File: src/rtl/capture_pkg.sv
// rtl/capture_pkg.sv - shared states, default geometry and status bit positions for capture_ctrl
package capture_pkg;

  typedef enum logic [2:0] {
    ST_IDLE,
    ST_ARM,
    ST_VSYNC,
    ST_CAPTURE,
    ST_DONE
  } cap_state_t;

  localparam int DEF_H_BYTES = 1280;
  localparam int DEF_V_LINES = 480;
  localparam int DEF_ADDR_W  = 20;

  localparam int STAT_DONE_BIT = 0;
  localparam int STAT_BUSY_BIT = 1;
  localparam int STAT_ERR_BIT  = 2;

endpackage

File: src/rtl/edge_det.sv
// rtl/edge_det.sv - rise/fall detector against a one-cycle registered copy of the input
module edge_det (
  input  logic i_clk,
  input  logic i_rst,
  input  logic i_d,
  output logic o_rise,
  output logic o_fall
);

  logic r_q;

  always_ff @(posedge i_clk) begin
    if (i_rst) r_q <= 1'b0;
    else       r_q <= i_d;
  end

  assign o_rise = i_d & ~r_q;
  assign o_fall = ~i_d & r_q;

endmodule

File: src/rtl/capture_ctrl.sv
// rtl/capture_ctrl.sv - camera frame capture controller writing one frame into a byte frame buffer
module capture_ctrl
  import capture_pkg::*;
#(
  parameter int H_BYTES = DEF_H_BYTES,
  parameter int V_LINES = DEF_V_LINES,
  parameter int ADDR_W  = DEF_ADDR_W
) (
  input  logic              CLK,
  input  logic              RESET,
  input  logic              start,
  input  logic              abort,
  input  logic              cam_vsync,
  input  logic              cam_href,
  input  logic              cam_valid,
  input  logic [7:0]        cam_data,
  output logic              wr_en,
  output logic [ADDR_W-1:0] wr_addr,
  output logic [7:0]        wr_data,
  output logic              busy,
  output logic              done,
  output logic              err_len,
  output logic [9:0]        line_cnt
);

  localparam int BC_W = $clog2(H_BYTES + 1);
  localparam logic [BC_W-1:0] H_BC      = BC_W'(H_BYTES);
  localparam logic [9:0]      LAST_LINE = 10'(V_LINES - 1);

  cap_state_t        r_state, w_state_nxt;
  logic [BC_W-1:0]   r_byte_cnt;
  logic [ADDR_W-1:0] r_line_base;
  logic [9:0]        r_line_cnt;
  logic              r_err_len;
  logic              r_wr_en;
  logic [ADDR_W-1:0] r_wr_addr;
  logic [7:0]        r_wr_data;

  logic w_vs_rise, w_vs_fall, w_hr_rise, w_hr_fall;
  logic w_accept, w_drop, w_start_ok, w_last_line_end;

  edge_det u_vsync_edge (
    .i_clk  (CLK),
    .i_rst  (RESET),
    .i_d    (cam_vsync),
    .o_rise (w_vs_rise),
    .o_fall (w_vs_fall)
  );

  edge_det u_href_edge (
    .i_clk  (CLK),
    .i_rst  (RESET),
    .i_d    (cam_href),
    .o_rise (w_hr_rise),
    .o_fall (w_hr_fall)
  );

  always_comb begin
    w_state_nxt     = r_state;
    w_start_ok      = 1'b0;
    w_accept        = 1'b0;
    w_drop          = 1'b0;
    w_last_line_end = 1'b0;
    if (abort) begin
      w_state_nxt = ST_IDLE;
    end else begin
      case (r_state)
        ST_IDLE, ST_DONE: begin
          if (start) begin
            w_start_ok  = 1'b1;
            w_state_nxt = ST_ARM;
          end
        end
        ST_ARM:   if (w_vs_rise) w_state_nxt = ST_VSYNC;
        ST_VSYNC: if (w_vs_fall) w_state_nxt = ST_CAPTURE;
        ST_CAPTURE: begin
          w_accept        = cam_href && cam_valid && (r_byte_cnt < H_BC);
          w_drop          = cam_href && cam_valid && (r_byte_cnt >= H_BC);
          w_last_line_end = w_hr_fall && (r_line_cnt == LAST_LINE);
          if (w_vs_rise || w_last_line_end) w_state_nxt = ST_DONE;
        end
        default: w_state_nxt = ST_IDLE;
      endcase
    end
  end

  always_ff @(posedge CLK) begin
    if (RESET) begin
      r_state     <= ST_IDLE;
      r_byte_cnt  <= '0;
      r_line_base <= '0;
      r_line_cnt  <= '0;
      r_err_len   <= 1'b0;
      r_wr_en     <= 1'b0;
      r_wr_addr   <= '0;
      r_wr_data   <= '0;
    end else begin
      r_state <= w_state_nxt;
      r_wr_en <= w_accept;
      if (w_accept) begin
        r_wr_addr <= r_line_base + ADDR_W'(r_byte_cnt);
        r_wr_data <= cam_data;
      end
      if (w_start_ok) begin
        r_byte_cnt  <= '0;
        r_line_base <= '0;
        r_line_cnt  <= '0;
        r_err_len   <= 1'b0;
      end else if (!abort && r_state == ST_CAPTURE) begin
        if (w_accept) r_byte_cnt <= r_byte_cnt + BC_W'(1);
        if (w_drop) r_err_len <= 1'b1;
        if (w_hr_fall) begin
          if (r_byte_cnt != H_BC) r_err_len <= 1'b1;
          r_line_cnt <= r_line_cnt + 10'd1;
          r_byte_cnt <= '0;
          // The base stops on the last line so it never points past the buffer.
          if (!w_last_line_end) r_line_base <= r_line_base + ADDR_W'(H_BYTES);
        end
        if (w_vs_rise && !w_last_line_end) r_err_len <= 1'b1;
      end
    end
  end

  assign wr_en    = r_wr_en;
  assign wr_addr  = r_wr_addr;
  assign wr_data  = r_wr_data;
  assign busy     = (r_state == ST_ARM) || (r_state == ST_VSYNC) || (r_state == ST_CAPTURE);
  assign done     = (r_state == ST_DONE);
  assign err_len  = r_err_len;
  assign line_cnt = r_line_cnt;

endmodule

File: config.mk
export PLATFORM = asap7
export DESIGN_NAME = capture_ctrl
export DESIGN_NICKNAME = d
export VERILOG_FILES = /design/src/rtl/capture_pkg.sv /design/src/rtl/edge_det.sv /design/src/rtl/capture_ctrl.sv
export SDC_FILE = /design/constraint.sdc
export NUM_CORES = 1
export LEC_CHECK = 0
export BUFFER_PORTS_ARGS = -buffer_cell BUFx2_ASAP7_75t_R
export CAP_MARGIN = 0
export CORE_MARGIN = 3
export CORE_UTILIZATION = 35
export CORNER = BC
export DETAILED_ROUTE_END_ITERATION = 8
export PLACE_DENSITY = 0.53
export SKIP_CTS_REPAIR_TIMING = 1
export SLEW_MARGIN = 20
export SYNTH_ARGS = -nofsm -noshare
export SYNTH_HDL_FRONTEND = slang
export SYNTH_SLANG_ARGS = --single-unit
export TNS_END_PERCENT = 1
File: constraint.sdc
# times in ps, capacitances in fF
create_clock -name CLK -period 370 [get_ports CLK]
set_input_delay 37 -clock CLK [delete_from_list [all_inputs] [get_ports CLK]]
set_output_delay 37 -clock CLK [all_outputs]
set_load 0.5 [all_outputs]
File: asap7_excerpts/config.mk
# Some lines of asap7/config.mk
# A value set with ?= is a default, which the design's own settings replace.
export DONT_USE_CELLS          = *x1p*_ASAP7* *xp*_ASAP7*
export DONT_USE_CELLS          += SDF* ICG*
export IO_PLACER_H             ?= M4
export IO_PLACER_V             ?= M5
export MIN_ROUTING_LAYER       ?= M2
export MIN_CLK_ROUTING_LAYER   ?= M4
export MAX_ROUTING_LAYER       ?= M7
File: asap7_excerpts/tech.lef
# Some lines of asap7/lef/asap7_tech_1x_201209.lef
LAYER M2
  TYPE ROUTING ;
  DIRECTION HORIZONTAL ;
  WIDTH 0.018 ;
  PITCH 0.045 0.036 ;
END M2
LAYER M3
  TYPE ROUTING ;
  DIRECTION VERTICAL ;
  PITCH 0.036 ;
  WIDTH 0.018 ;
END M3
LAYER M4
  TYPE ROUTING ;
  DIRECTION HORIZONTAL ;
  PITCH 0.048 ;
  WIDTH 0.024 ;
END M4
LAYER M5
  TYPE ROUTING ;
  DIRECTION VERTICAL ;
  PITCH 0.048 ;
  WIDTH 0.024 ;
END M5
LAYER M6
  TYPE ROUTING ;
  DIRECTION HORIZONTAL ;
  PITCH 0.064 ;
  WIDTH 0.032 ;
END M6
LAYER M7
  TYPE ROUTING ;
  DIRECTION VERTICAL ;
  PITCH 0.064 ;
  WIDTH 0.032 ;
  TYPE ROUTING ;
  DIRECTION VERTICAL ;
END M7
# Some lines of asap7/lef/asap7sc7p5t_28_R_1x_220121a.lef
SITE asap7sc7p5t
  CLASS CORE ;
  SIZE 0.054 BY 0.270 ;
END asap7sc7p5t
File: asap7_excerpts/setRC.tcl
# Some lines of asap7/setRC.tcl
# Resistance in kohm and capacitance in fF, per um of wire. Final timing uses extracted values instead.
set_layer_rc -layer M2 -resistance 4.62311E-02 -capacitance 1.84542E-01
set_layer_rc -layer M3 -resistance 3.63251E-02 -capacitance 1.53955E-01
set_layer_rc -layer M4 -resistance 2.03083E-02 -capacitance 1.89434E-01
set_layer_rc -layer M5 -resistance 1.93005E-02 -capacitance 1.71593E-01
set_layer_rc -layer M6 -resistance 1.18619E-02 -capacitance 1.76146E-01
set_layer_rc -layer M7 -resistance 1.25311E-02 -capacitance 1.47030E-01
set_wire_rc -signal -resistance 3.23151E-02 -capacitance 1.73323E-01
set_wire_rc -clock -resistance 5.13971E-02 -capacitance 1.44549E-01
File: asap7_excerpts/cells.lib
/* Parts of the Liberty data used for synthesis and timing (excerpt, values as in the source). It
   holds, for a selection of cell families, the type with the most total area after synthesis of the
   first run. Some cells of the worst setup path after synthesis of the first run are included. Some
   of that path's arcs have their delay table, with only the index points near the path's slews and
   loads. The other tables are samples, cut to their first index points. All files have the units
   and conditions of the first. Other cells, attributes and tables are omitted. */
/* asap7/lib/NLDM/asap7sc7p5t_AO_RVT_FF_nldm_211120.lib.gz */
library (asap7sc7p5t_AO_RVT_FF_nldm_211120) {
  delay_model : table_lookup;
  capacitive_load_unit (1,ff);
  leakage_power_unit : "1pW";
  time_unit : "1ps";
  voltage_unit : "1V";
  input_threshold_pct_fall : 50;
  input_threshold_pct_rise : 50;
  nom_temperature : 0;
  nom_voltage : 0.77;
  output_threshold_pct_fall : 50;
  output_threshold_pct_rise : 50;
  slew_lower_threshold_pct_fall : 10;
  slew_lower_threshold_pct_rise : 10;
  slew_upper_threshold_pct_fall : 90;
  slew_upper_threshold_pct_rise : 90;
  operating_conditions (PVT_0P77V_0C) {
    process : 1;
    temperature : 0;
    voltage : 0.77;
  }
  lu_table_template (delay_template_7x7_x1) {
    variable_1 : input_net_transition;
    variable_2 : total_output_net_capacitance;
  }
  cell (AOI21x1_ASAP7_75t_R) {
    area : 0.11664;
    pin (Y) {
      direction : output;
      function : "(!A1 * !B) + (!A2 * !B)";
      timing () {
        related_pin : "A1";
        timing_sense : negative_unate;
        timing_type : combinational;
        cell_fall (delay_template_7x7_x1) {
          index_1 ("10, 20");
          index_2 ("2.88, 5.76");
          values ( \
            "12.1756, 17.986", \
            "15.1407, 21.0177" \
          );
        }
      }
    }
    pin (A1) {
      direction : input;
      capacitance : 1.23979;
    }
    pin (A2) {
      direction : input;
      capacitance : 1.08977;
    }
    pin (B) {
      direction : input;
      capacitance : 1.24162;
    }
  }
}
/* asap7/lib/NLDM/asap7sc7p5t_INVBUF_RVT_FF_nldm_220122.lib.gz */
library (asap7sc7p5t_INVBUF_RVT_FF_nldm_211120) {
  lu_table_template (delay_template_7x7_x1) {
    variable_1 : input_net_transition;
    variable_2 : total_output_net_capacitance;
  }
  cell (BUFx3_ASAP7_75t_R) {
    area : 0.08748;
    pin (Y) {
      direction : output;
      function : "A";
      timing () {
        related_pin : "A";
        timing_sense : positive_unate;
        timing_type : combinational;
        cell_fall (delay_template_7x7_x1) {
          index_1 ("5, 10, 20");
          index_2 ("5.76, 11.52, 23.04");
          values ( \
            "16.5021, 21.2998, 30.376", \
            "18.1104, 22.91, 31.9999", \
            "21.196, 26.0084, 35.091" \
          );
        }
      }
    }
    pin (A) {
      direction : input;
      capacitance : 0.693513;
    }
  }
  cell (INVx1_ASAP7_75t_R) {
    area : 0.04374;
    leakage_power () {
      value : 32.6162;
    }
    pin (Y) {
      direction : output;
      function : "!A";
    }
    pin (A) {
      direction : input;
      capacitance : 0.683716;
    }
  }
}
/* asap7/lib/NLDM/asap7sc7p5t_OA_RVT_FF_nldm_211120.lib.gz */
library (asap7sc7p5t_OA_RVT_FF_nldm_211120) {
  power_lut_template (power_template_7x7_x1) {
    variable_1 : input_transition_time;
    variable_2 : total_output_net_capacitance;
  }
  cell (OA211x2_ASAP7_75t_R) {
    area : 0.11664;
    leakage_power () {
      value : 109.87;
    }
    pin (Y) {
      direction : output;
      function : "(A1 * B * C) + (A2 * B * C)";
      internal_power () {
        related_pin : "C";
        when : "(!A1 * A2 * B)";
        rise_power (power_template_7x7_x1) {
          index_1 ("5, 10, 20");
          index_2 ("1.44, 2.88");
          values ( \
            "0.241871, 0.248194", \
            "0.239628, 0.245737", \
            "0.236844, 0.242005" \
          );
        }
      }
    }
    pin (A1) {
      direction : input;
      capacitance : 0.541166;
    }
    pin (A2) {
      direction : input;
      capacitance : 0.570419;
    }
    pin (B) {
      direction : input;
      capacitance : 0.437017;
    }
    pin (C) {
      direction : input;
      capacitance : 0.447261;
    }
  }
}
/* asap7/lib/NLDM/asap7sc7p5t_SIMPLE_RVT_FF_nldm_211120.lib.gz */
library (asap7sc7p5t_SIMPLE_RVT_FF_nldm_250407) {
  lu_table_template (delay_template_7x7) {
    variable_1 : input_net_transition;
    variable_2 : total_output_net_capacitance;
  }
  cell (AND2x2_ASAP7_75t_R) {
    area : 0.08748;
    pin (Y) {
      direction : output;
      function : "(A * B)";
      timing () {
        related_pin : "B";
        timing_sense : positive_unate;
        timing_type : combinational;
        cell_rise (delay_template_7x7) {
          index_1 ("5, 10");
          index_2 ("1.44, 2.88");
          values ( \
            "14.5526, 17.064", \
            "16.0074, 18.5079" \
          );
        }
      }
    }
    pin (A) {
      direction : input;
      capacitance : 0.565527;
    }
    pin (B) {
      direction : input;
      capacitance : 0.577011;
    }
  }
  cell (NAND2x1_ASAP7_75t_R) {
    area : 0.08748;
    cell_leakage_power : 73.0228;
    leakage_power () {
      value : 73.0228;
    }
    pin (Y) {
      direction : output;
      function : "(!A) + (!B)";
    }
    pin (A) {
      direction : input;
      capacitance : 1.07898;
    }
    pin (B) {
      direction : input;
      capacitance : 1.08055;
    }
  }
  cell (OR3x1_ASAP7_75t_R) {
    area : 0.08748;
    cell_leakage_power : 72.8067;
    leakage_power () {
      value : 72.8067;
    }
    pin (Y) {
      direction : output;
      function : "(A) + (B) + (C)";
      timing () {
        related_pin : "C";
        timing_sense : positive_unate;
        timing_type : combinational;
        cell_fall (delay_template_7x7) {
          index_1 ("10, 20");
          index_2 ("0.72, 1.44, 2.88");
          values ( \
            "20.6325, 23.1986, 27.4568", \
            "22.3352, 24.8895, 29.1497" \
          );
        }
      }
    }
    pin (A) {
      direction : input;
      capacitance : 0.653695;
    }
    pin (B) {
      direction : input;
      capacitance : 0.613187;
    }
    pin (C) {
      direction : input;
      capacitance : 0.646268;
    }
  }
  cell (XOR2x2_ASAP7_75t_R) {
    area : 0.16038;
    pin (Y) {
      direction : output;
      function : "(A * !B) + (!A * B)";
      timing () {
        related_pin : "B";
        timing_sense : non_unate;
        timing_type : combinational;
        cell_rise (delay_template_7x7) {
          index_1 ("5, 10, 20");
          index_2 ("1.44, 2.88");
          values ( \
            "23.7563, 26.3745", \
            "25.3921, 28.0178", \
            "28.3523, 30.9757" \
          );
        }
      }
    }
    pin (A) {
      direction : input;
      capacitance : 0.995826;
    }
    pin (B) {
      direction : input;
      capacitance : 1.08174;
    }
  }
}
/* asap7/lib/NLDM/asap7sc7p5t_SEQ_RVT_FF_nldm_220123.lib */
library (asap7sc7p5t_SEQ_RVT_FF_nldm_220123) {
  lu_table_template (delay_template_7x7) {
    variable_1 : input_net_transition;
    variable_2 : total_output_net_capacitance;
  }
  power_lut_template (passive_power_template_7x1) {
    variable_1 : input_transition_time;
  }
  cell (DFFHQNx1_ASAP7_75t_R) {
    area : 0.2916;
    leakage_power () {
      value : 150.698;
    }
    pin (QN) {
      direction : output;
      function : "IQN";
      timing () {
        related_pin : "CLK";
        timing_sense : non_unate;
        timing_type : rising_edge;
        cell_rise (delay_template_7x7) {
          index_1 ("5, 10");
          index_2 ("1.44, 2.88, 5.76");
          values ( \
            "37.0862, 42.5329, 51.6495", \
            "38.6193, 44.0722, 53.2093" \
          );
        }
      }
    }
    pin (CLK) {
      direction : input;
      capacitance : 0.52201;
      internal_power () {
        when : "(!D * !QN)";
        fall_power (passive_power_template_7x1) {
          index_1 ("5, 10");
          values ( \
            "0.729938, 0.724046" \
          );
        }
      }
    }
    pin (D) {
      direction : input;
      capacitance : 0.62135;
    }
    ff (IQN,IQNN) {
      clocked_on : "CLK";
      next_state : "!D";
    }
  }
}
# The excerpt's cells in the synthesized netlist of the first run
[synth_cell_usage]
columns = ["lib_cell", "n", "area_um2"]
rows = [
  ["DFFHQNx1", 68, 19.829],
  ["OA211x2", 28, 3.266],
  ["OR3x1", 29, 2.537],
  ["INVx1", 50, 2.187],
  ["NAND2x1", 24, 2.100],
  ["XOR2x2", 11, 1.764],
  ["AND2x2", 19, 1.662],
  ["BUFx3", 7, 0.612],
  ["AOI21x1", 5, 0.583],
  ["types not in the excerpt (28)", 138, 14.711],
  ["all cells", 379, 49.251],
]

# Slew, load and delay along the worst setup path after synthesis of the first run
# No wires, ideal clock.
[synth_launch]
path_type = "reg-to-reg"
launch_clock_arrival_ps = 0.0
[synth_path_arcs]
columns = ["lib_cell", "pins", "edge_in_out", "input_slew_ps", "fanout", "load_fF", "arc_delay_ps", "t_out_ps"]
rows = [
  ["DFFHQNx1", "CLK to QN", "rise to rise", 0.0, 2, 2.74, 40.5, 40.5],
  ["BUFx3", "A to Y", "rise to rise", 25.1, 7, 6.12, 21.6, 62.1],
  ["AOI21x1", "A1 to Y", "rise to fall", 15.7, 4, 3.15, 14.4, 76.5],
  ["OR5x1", "D to Y", "fall to fall", 20.0, 3, 1.90, 38.4, 115.0],
  ["BUFx3", "A to Y", "fall to fall", 17.9, 10, 7.71, 22.2, 137.1],
  ["OR3x1", "C to Y", "fall to fall", 16.0, 1, 1.08, 22.9, 160.0],
  ["XOR2x2", "B to Y", "fall to rise", 10.6, 1, 0.58, 24.0, 184.0],
  ["AND2x2", "B to Y", "rise to rise", 6.7, 1, 0.62, 13.6, 197.7],
]
[synth_path_end]
arrival_time_ps = 197.7
t_required_ps = 355.0
setup_slack_ps = 157.3

==> results.cfg, run 1 <==
[route]
drc = 0
dr_total_vias = 3269
drt_iter0_drc = 140
dr.pass1.iters = 3
vias_per_cell = 6.34
post_drt_wl_per_cell_um = 2.00
route.m4.wl_um = 92
ant_nets = 0
wl_mm = 1.03
m2_length_um = 479
wl_m3_um = 420

[worst_setup_path]
critPathKind = flop to flop
cp-end-kind = flop
start_kind = flop
cp_max_fo = 17
ff2ff_setup_slack_ps = 117
slowest_stage = OR5x1
r2r_end = wr_addr[12]$_SDFFE_PP0P_
cp_slowest_stage_delay_ps = 67
ff2ff_path_depth = 6
worstPathRequired_ps = 409
r2r_start = r_byte_cnt[9]$_SDFFE_PP0P_
critical_path_arrival_ps = 292
crit_chain = AOI21x1, OR5x1, BUFx3, NOR2x2, OA21x2, AO32x1

[pwr]
peakVddDrop_mv = 2.58
power_uw = 492
p_leak_nw = 36.0
powerDensity_nw_per_um2 = 8830

[logic_synthesis]
synthesis.area_um2 = 49.3
syn_inst = 379
async_flop_share_pct = 0
syn_nets = 395
synth_area_leaders = DFFHQNx1 (40%), OA211x2 (6.6%), OR3x1 (5.2%), INVx1 (4.4%), NAND2x1 (4.3%)
ys.flop_type = DFFHQNx1
ys_ff_latch = 68
yosysSeqAreaShare_pct = 40.3
ys_types = 37
synth_top_area_cell = DFFHQNx1
synth.top_cell.area_share_pct = 40.3
syn_avg_cell_area_um2 = 0.130
yosys_warnings = 1

[clocking]
cts_buffers = 9
cts.sinks = 68
cts_max_level = 3
cts.clk_slew.worst_paths_ps = 18
cts_root_buffer = BUFx4
tritoncts = built
ctsLongestPathBuffers = 2
clk_latency_ps = 47

[timing]
slew_headroom_pct = 53.6
fin_skew_ps = 3.52
fin_crit_sh_pct = 68.4
hold-worst-slack_ps = 5.91
maxSlewViolCount = 0
worst_slew_pin_slew_ps = 148
period_needed_ps = 253
rsz0062_at_grt = no
setup_viol = 0
tns_ps = 0
max_freq_mhz = 3950
hold_viol_final = 0

[floorplanning]
rows = 43
die_h_um = 17.9
num_io_pins = 57
fp.dieArea_um2 = 319
die_x_um = 17.9
initial_core_util_pct = 35.9
coreArea_um2 = 137

[layout]
antenna_cells = 0
area_growth_pct = 13.2
fillerInstances = 715
drive_gt1_share_pct = 41.4
nNetsFinal = 441

[global_route]
grt_pass1_wl_mm = 1.60
grt_pass1_vias = 3082
overflow = 0
grt_max_degree = 29
grt.total_usage_pct = 3.94

[placement]
hpwl_um = 781
place_congestion = 0.535
port_buffers = 56

[run]
drv_cap = 0

[worst_hold_path]
min_to = u_href_edge.r_q$_SDFF_PP0_
hold_path.class = input pin to flop
min-delay-start = cam_href
hold_depth = 2

[outcome]
status = finished clean
[cell usage after synthesis (8+ instances only)]
cell type / count
OA21x2: 12
OA211x2: 28
AND2x2: 19
XOR2x2: 11
OR3x1: 29
OR4x1: 8
AND3x1: 16
BUFx2: 14
OR2x2: 21
INVx1: 50
OAI21x1: 14
DFFHQNx1: 68
NAND2x1: 24
[kinds of logic (layout without fill, tap and decap cells)]
kind of cell | Yosys count | count (layout) | synth area share [%]
adders and majority gates | 1 | 1 | 0.414
xor gates and xnor gates | 17 | 17 | 5.62
buffers and inverters | 73 | 124 | 8.35
DFF | 68 | 68 | 40.3
and+or+nand+nor | 144 | 144 | 27.3
AOI/OAI and AO/OA | 76 | 76 | 18.0
[metrics by stage]
step	area, µm²	utilization (%)	setup slack (ps)	std cells
CTS	55.8	40.6	120	516
global route	55.8	40.6	108	516
floorplan	49.3	-	157	379
detailed placement	54.1	39.4	116	500
global placement	54.1	39.4	119	500
finish	55.8	40.6	117	516
[cell type report]
class / count / area (µm²) / area share (%)
Tap cell: 86 / 2.51 / 4.50
Multi-Input combinational cell: 238 / 25.3 / 45.4
Sequential cell: 68 / 19.8 / 35.6
Clock inverter: 3 / 0.219 / 0.392
Timing Repair Buffer: 58 / 4.26 / 7.63
Inverter: 50 / 2.19 / 3.92
Clock buffer: 13 / 1.46 / 2.61
[metal layers]
| layer | GRT usage, % | up-vias | part of all wire (%) |
|---|---|---|---|
| M1 | - | 1363 | - |
| M2 | 9.48 | 1736 | 47 |
| M3 | 6.43 | 135 | 41 |
| M4 | 1.85 | 35 | 8.9 |
| M5 | 1.67 | 0 | 3.6 |
| M6 | 0 | 0 | 0 |
| M7 | 0 | - | 0 |
[power by group]
part / internal, mW / switching (mW)
clock network: 0.0965 / 0.100
logic: 0.00686 / 0.0105
registers: 0.277 / 0.00127
total: 0.380 / 0.112
[how the worst max path moves through the flow]
stage	cells after the start	startpoint	slack [ps]	end
global placement	6	r_byte_cnt[9]$_SDFFE_PP0P_	119	wr_addr[12]$_SDFFE_PP0P_
global route	6	r_byte_cnt[9]$_SDFFE_PP0P_	108	wr_addr[12]$_SDFFE_PP0P_
CTS	6	r_byte_cnt[9]$_SDFFE_PP0P_	120	wr_addr[12]$_SDFFE_PP0P_
floorplan	7	r_byte_cnt[9]$_SDFFE_PP0P_	157	r_byte_cnt[2]$_SDFFE_PP0P_
finish	6	r_byte_cnt[9]$_SDFFE_PP0P_	117	wr_addr[12]$_SDFFE_PP0P_
detailed placement	6	r_byte_cnt[9]$_SDFFE_PP0P_	116	wr_addr[12]$_SDFFE_PP0P_
[state kept, by name, indices dropped and copies added (netlist names)]
signal	count
r_line_base	12
u_href_edge.r_q	1
wr_en	1
wr_data	8
u_vsync_edge.r_q	1
wr_addr	20
r_byte_cnt	11
err_len	1
line_cnt	10
r_state	3
[layout by cell type, fill, tap and decap left out, types with 3 or more instances in the layout]
master    synthesis  layout
AND2x4            3       3
INVx3             0       3
AND2x2           19      19
OA21x2           12      12
OA211x2          28      28
DFFHQNx1         68      68
AOI21x1           5       5
OR3x1            29      29
XNOR2x2           3       3
INVx1            50      50
NAND2x1          24      24
BUFx4             0       9
NOR3x1            3       3
OR2x2            21      21
XNOR2x1           3       3
OAI21x1          14      14
OR5x1             4       4
NOR2x1            6       6
XOR2x2           11      11
OR4x1             8       8
AND4x1            6       6
BUFx2            14      57
AND3x1           16      16
AO21x1            7       7
[critical path, delay by kind of cell (launching register included)]
family / cells / cell delay [ps]
AOI/OAI and AO/OA: 3 / 58
and+or+nand+nor: 2 / 80
buffers and inverters: 1 / 37
DFF: 1 / 63
Power figures use the tool's default switching activity.
==> run 2, diff against run 1 <==
==> constraint.sdc (replaced) <==
# times in ps, capacitances in fF
create_clock -name CLK -period 241 [get_ports CLK]
set_input_delay 24.1 -clock CLK [delete_from_list [all_inputs] [get_ports CLK]]
set_output_delay 24.1 -clock CLK [all_outputs]
set_load 0.5 [all_outputs]
==> run 2 against run 1 <==
  * Final cell count up 3.3%
  * Cell area up 3.0%
  * Fmax up 17%
  * Clock power up 70%
  * Core utilization up 1.2 points
  * Worst hold slack about the same
  * Largest cell class unchanged
==> results.cfg, run 2 (synthesized netlist as in run 1, its figures left out) <==
[layout]
antenna_cells = 0
area_growth_pct = 16.7
drive_gt1_share_pct = 43.6
nNetsFinal = 458
final_common_cell = DFFHQNx1
largest_reg_flops = 20
fillerInstances = 709
layout_common_cells = DFFHQNx1 (68), BUFx2 (60), INVx1 (50), OR3x1 (29), OA211x2 (28)

[pwr]
p_int_uw = 616
pwr-share-seq_pct = 53.8
powerDensity_nw_per_um2 = 13800
p_comb_share_pct = 3.9
sw_frac_of_total_pct = 22.1
power_switching_uw = 175
peakVddDrop_mv = 4.10
p_leak_nw = 38.3
clkPwrFrac_pct = 42.3

[route]
wl_m3_um = 427
wl_mm = 1.03
dr_total_vias = 3343
drc = 0
post_drt_wl_per_cell_um = 1.93
route.m4.wl_um = 84
m2_length_um = 483
topRoutingLayerUsed = M5
dr.pass1.iters = 4
ant_nets = 0
vias_per_cell = 6.27
drt_iter0_drc = 72

[clocking]
cts.sinks = 68
cts.clk_slew.worst_paths_ps = 17
cts_max_level = 3
tritoncts = built
clk_latency_ps = 47
ctsLongestPathBuffers = 2
cts_buffers = 9
cts_root_buffer = BUFx4

[run]
drv_cap = 0

[timing]
slew_headroom_pct = 66.4
fin_crit_sh_pct = 89.9
worst_slew_pin_slew_ps = 108
tns_ps = 0
max_freq_mhz = 4620
setup_ws_ps = 24.3
fin_skew_ps = 2.90
hold_viol_final = 0
period_needed_ps = 217
setup_viol = 0
rsz0062_at_grt = no
maxSlewViolCount = 0

[floorplanning]
die_x_um = 17.9
rows = 43
num_io_pins = 57
initial_core_util_pct = 35.9
die_h_um = 17.9
fp.dieArea_um2 = 319
coreArea_um2 = 137

[worst_setup_path]
crit_chain = OR5x1, NOR3x1, OR4x1, XOR2x2, AND2x2
slowest_stage = DFFHQNx1
crit_buf_inv = 0
worstPathRequired_ps = 281
cp_slowest_stage_delay_ps = 49
start_kind = flop
crit_family = simple AND/OR/NAND/NOR gates
cp_max_fo = 8
cp-end-kind = flop
critical_path_arrival_ps = 256
critPathKind = flop to flop

[global_route]
grt.total_usage_pct = 3.92
grt_pass1_vias = 3159
grt_max_degree = 25
grt_pass1_wl_mm = 1.61
overflow = 0

[worst_hold_path]
hold_path.class = input pin to flop

[placement]
port_buffers = 56
dpl_worst_slack_ps = 22.1
hpwl_um = 792
place_congestion = 0.527

[outcome]
status = finished clean
## run 2: cell type report
cell class                 instances  area [µm²]  area share [%]
inverter                          50        2.19            3.81
sequential                        68        19.8            34.5
clock inverter                     2       0.146           0.254
timing repair buffer              75        5.74            10.0
multi-input combinational        238        25.3            44.0
clock buffer                      14        1.74            3.02
tap                               86        2.51            4.36
## run 2: power groups by stage
stage / combinational (mW) / clock, mW / sequential, mW
CTS: 0.0296 / 0.340 / 0.426
floorplan: 0.0203 / 0 / 0.441
detailed placement: 0.0295 / 0 / 0.441
global route: 0.0325 / 0.353 / 0.425
global placement: 0.0295 / 0 / 0.441
finish: 0.0308 / 0.334 / 0.426
## run 2: through the flow
step	hold WS [ps]	area [µm²]	cells	power [mW]	utilization, %
floorplan	27.1	49.3	379	0.461	-
global placement	39.1	55.3	513	0.471	40.3
detailed placement	39.2	55.3	513	0.471	40.3
CTS	-8.90	57.2	529	0.795	41.6
global route	2.98	57.5	533	0.811	41.8
finish	5.93	57.5	533	0.791	41.8
## run 2: worst paths after layout
| kind | startpoint | endpoint | slack, ps | cells after the start |
|---|---|---|---|---|
| worst max-delay path | line_cnt[3]$_SDFFE_PP0P_ | r_line_base[15]$_SDFFE_PP0P_ | 24 | 5 |
| worst min-delay path | RESET | wr_addr[18]$_SDFFE_PP0P_ | 6 | 3 |
| worst max register to register | line_cnt[3]$_SDFFE_PP0P_ | r_line_base[15]$_SDFFE_PP0P_ | 24 | 5 |
| worst min register to register | line_cnt[8]$_SDFFE_PP0P_ | line_cnt[8]$_SDFFE_PP0P_ | 39 | 1 |
## run 2: metal layers
metal | vias up | GRT usage [%]
M5 | 0 | 1.57
M1 | 1397 | -
M7 | - | 0
M6 | 0 | 0
M4 | 38 | 1.94
M2 | 1789 | 9.38
M3 | 119 | 6.44
## run 2: tightest hold or removal path, stage by stage
cell	delay, ps
BUFx2	10
BUFx2	22
AOI21x1	8
==> run 3, diff against run 2 <==
==> constraint.sdc (replaced) <==
# times in ps, capacitances in fF
create_clock -name CLK -period 241 [get_ports CLK]
set_input_delay 36.15 -clock CLK [delete_from_list [all_inputs] [get_ports CLK]]
set_output_delay 36.15 -clock CLK [all_outputs]
set_load 0.5 [all_outputs]
==> run 3 against run 2 <==
  * Combinational power down 1%
  * Routed wire length is 0.78% lower
  * Critical path type unchanged
  * Non-clock buffer count decreased by 1
  * Highest routed layer unchanged
  * Cell area up 1.1%
  * Sequential power hardly changed
  * Largest cell class unchanged
==> results.cfg, run 3 (synthesized netlist as in run 1, its figures left out) <==
[outcome]
status = finished clean

[worst_setup_path]
r2r_end = r_line_base[15]$_SDFFE_PP0P_
ff2ff_setup_slack_ps = 24
critPathKind = flop to flop
ff2ff_path_depth = 5
critical_path_arrival_ps = 256
worstPathRequired_ps = 281
r2r_start = line_cnt[3]$_SDFFE_PP0P_
start_kind = flop
cp-end-kind = flop
cp_max_fo = 8

[layout]
antenna_cells = 0
area_growth_pct = 17.9
layout.area.seq_um2 = 19.8
fillerInstances = 702
stdcell_area_um2 = 58.1
multi_input_area_um2 = 25.3
drive_gt1_share_pct = 43.5
layout_common_cells = DFFHQNx1 (68), BUFx2 (56), INVx1 (50), OR3x1 (29), OA211x2 (28)
final_common_cell = DFFHQNx1
largest_reg_flops = 20
nNetsFinal = 457

[floorplanning]
fp.dieArea_um2 = 319
initial_core_util_pct = 35.9
num_io_pins = 57
rows = 43
die_x_um = 17.9
die_h_um = 17.9
coreArea_um2 = 137

[worst_hold_path]
min-delay-start = cam_href
hold_path.class = input pin to flop
min_to = u_href_edge.r_q$_SDFF_PP0_
hold_depth = 2

[timing]
worst_slew_pin_slew_ps = 107
setup_ws_ps = 24.1
period_needed_ps = 217
fin_crit_sh_pct = 90.0
fin_skew_ps = 2.80
maxSlewViolCount = 0
tns_ps = 0
hold-worst-slack_ps = 6.08
slew_headroom_pct = 66.5
hold_viol_final = 0
max_freq_mhz = 4610
rsz0062_at_grt = no
setup_viol = 0

[global_route]
grt_pass1_vias = 3155
grt_pass1_wl_mm = 1.61
grt_max_degree = 25
overflow = 0
grt.total_usage_pct = 3.94

[pwr]
sw_frac_of_total_pct = 20.8
p_comb_share_pct = 3.4
p_int_uw = 698
powerDensity_nw_per_um2 = 15200
power_switching_uw = 184
clkPwrFrac_pct = 48.3
p_leak_nw = 39.2
pwr-share-seq_pct = 48.3
peakVddDrop_mv = 4.73

[placement]
dpl_worst_slack_ps = 20.8
dpl_cell_area_um2 = 55.6
place_congestion = 0.532
hpwl_um = 798
port_buffers = 56

[route]
post_drt_wl_per_cell_um = 1.92
dr_total_vias = 3385
m2_length_um = 468
ant_nets = 0
vias_per_cell = 6.36
dr.pass1.iters = 4
topRoutingLayerUsed = M5
wl_mm = 1.02
drt_iter0_drc = 78
drc = 0
route.m4.wl_um = 93
wl_m3_um = 421

[clocking]
tritoncts = built
ctsLongestPathBuffers = 2
cts_buffers = 9
cts.clk_slew.worst_paths_ps = 18
cts_root_buffer = BUFx4
clk_latency_ps = 47
cts.sinks = 68
cts_max_level = 3

[run]
drv_cap = 0
-- run 3: cell types whose count changed in the layout (fill, tap and decap cells not counted), sizes merged --
cell  delta
INV      +1
BUF      -2
-- run 3: per-stage QoR --
| stage | power (mW) | std cells | utilization, % |
|---|---|---|---|
| after floorplan | 0.461 | 379 | - |
| after global placement | 0.472 | 516 | 40.5 |
| after detailed placement | 0.472 | 516 | 40.5 |
| after CTS | 0.889 | 532 | 42.3 |
| after global routing | 0.904 | 532 | 42.3 |
| final | 0.882 | 532 | 42.3 |
-- run 3: cell type report --
type	count	share of cell area [%]
Clock inverter	3	0.377
Sequential cell	68	34.1
Tap cell	86	4.32
Inverter	50	3.77
Timing Repair Buffer	74	9.94
Clock buffer	13	3.89
Multi-Input combinational cell	238	43.6
-- run 3: worst max-delay path, stage by stage, from the launching register on --
cell and delay, ps:
DFFHQNx1 50, OR5x1 49, NOR3x1 29, OR4x1 34, XOR2x2 32, AND2x2 14
-- run 3: per-layer routing --
metal / track usage (%) / vias to the layer above
M5: 1.68 / 0
M7: 0 / -
M2: 9.36 / 1806
M4: 1.81 / 35
M3: 6.54 / 148
M1: - / 1396
M6: 0 / 0
-- run 3: power by group through the flow --
stage | registers [mW] | logic [mW] | clock network, mW
2_1_floorplan | 0.441 | 0.0203 | 0
3_3_place_gp | 0.441 | 0.0305 | 0
3_5_place_dp | 0.441 | 0.0305 | 0
4_1_cts | 0.426 | 0.0307 | 0.433
5_1_grt | 0.425 | 0.0322 | 0.447
6_report | 0.426 | 0.0304 | 0.426
-- run 3: worst max path at each step --
stage / from / end / slack (ps)
floorplan: r_byte_cnt[9]$_SDFFE_PP0P_ / r_byte_cnt[2]$_SDFFE_PP0P_ / 28
global placement: cam_href / r_line_base[9]$_SDFFE_PP0P_ / 21
detailed placement: cam_href / r_line_base[9]$_SDFFE_PP0P_ / 21
CTS: line_cnt[3]$_SDFFE_PP0P_ / r_line_base[15]$_SDFFE_PP0P_ / 25
global route: line_cnt[3]$_SDFFE_PP0P_ / r_line_base[15]$_SDFFE_PP0P_ / 18
finish: line_cnt[3]$_SDFFE_PP0P_ / r_line_base[15]$_SDFFE_PP0P_ / 24
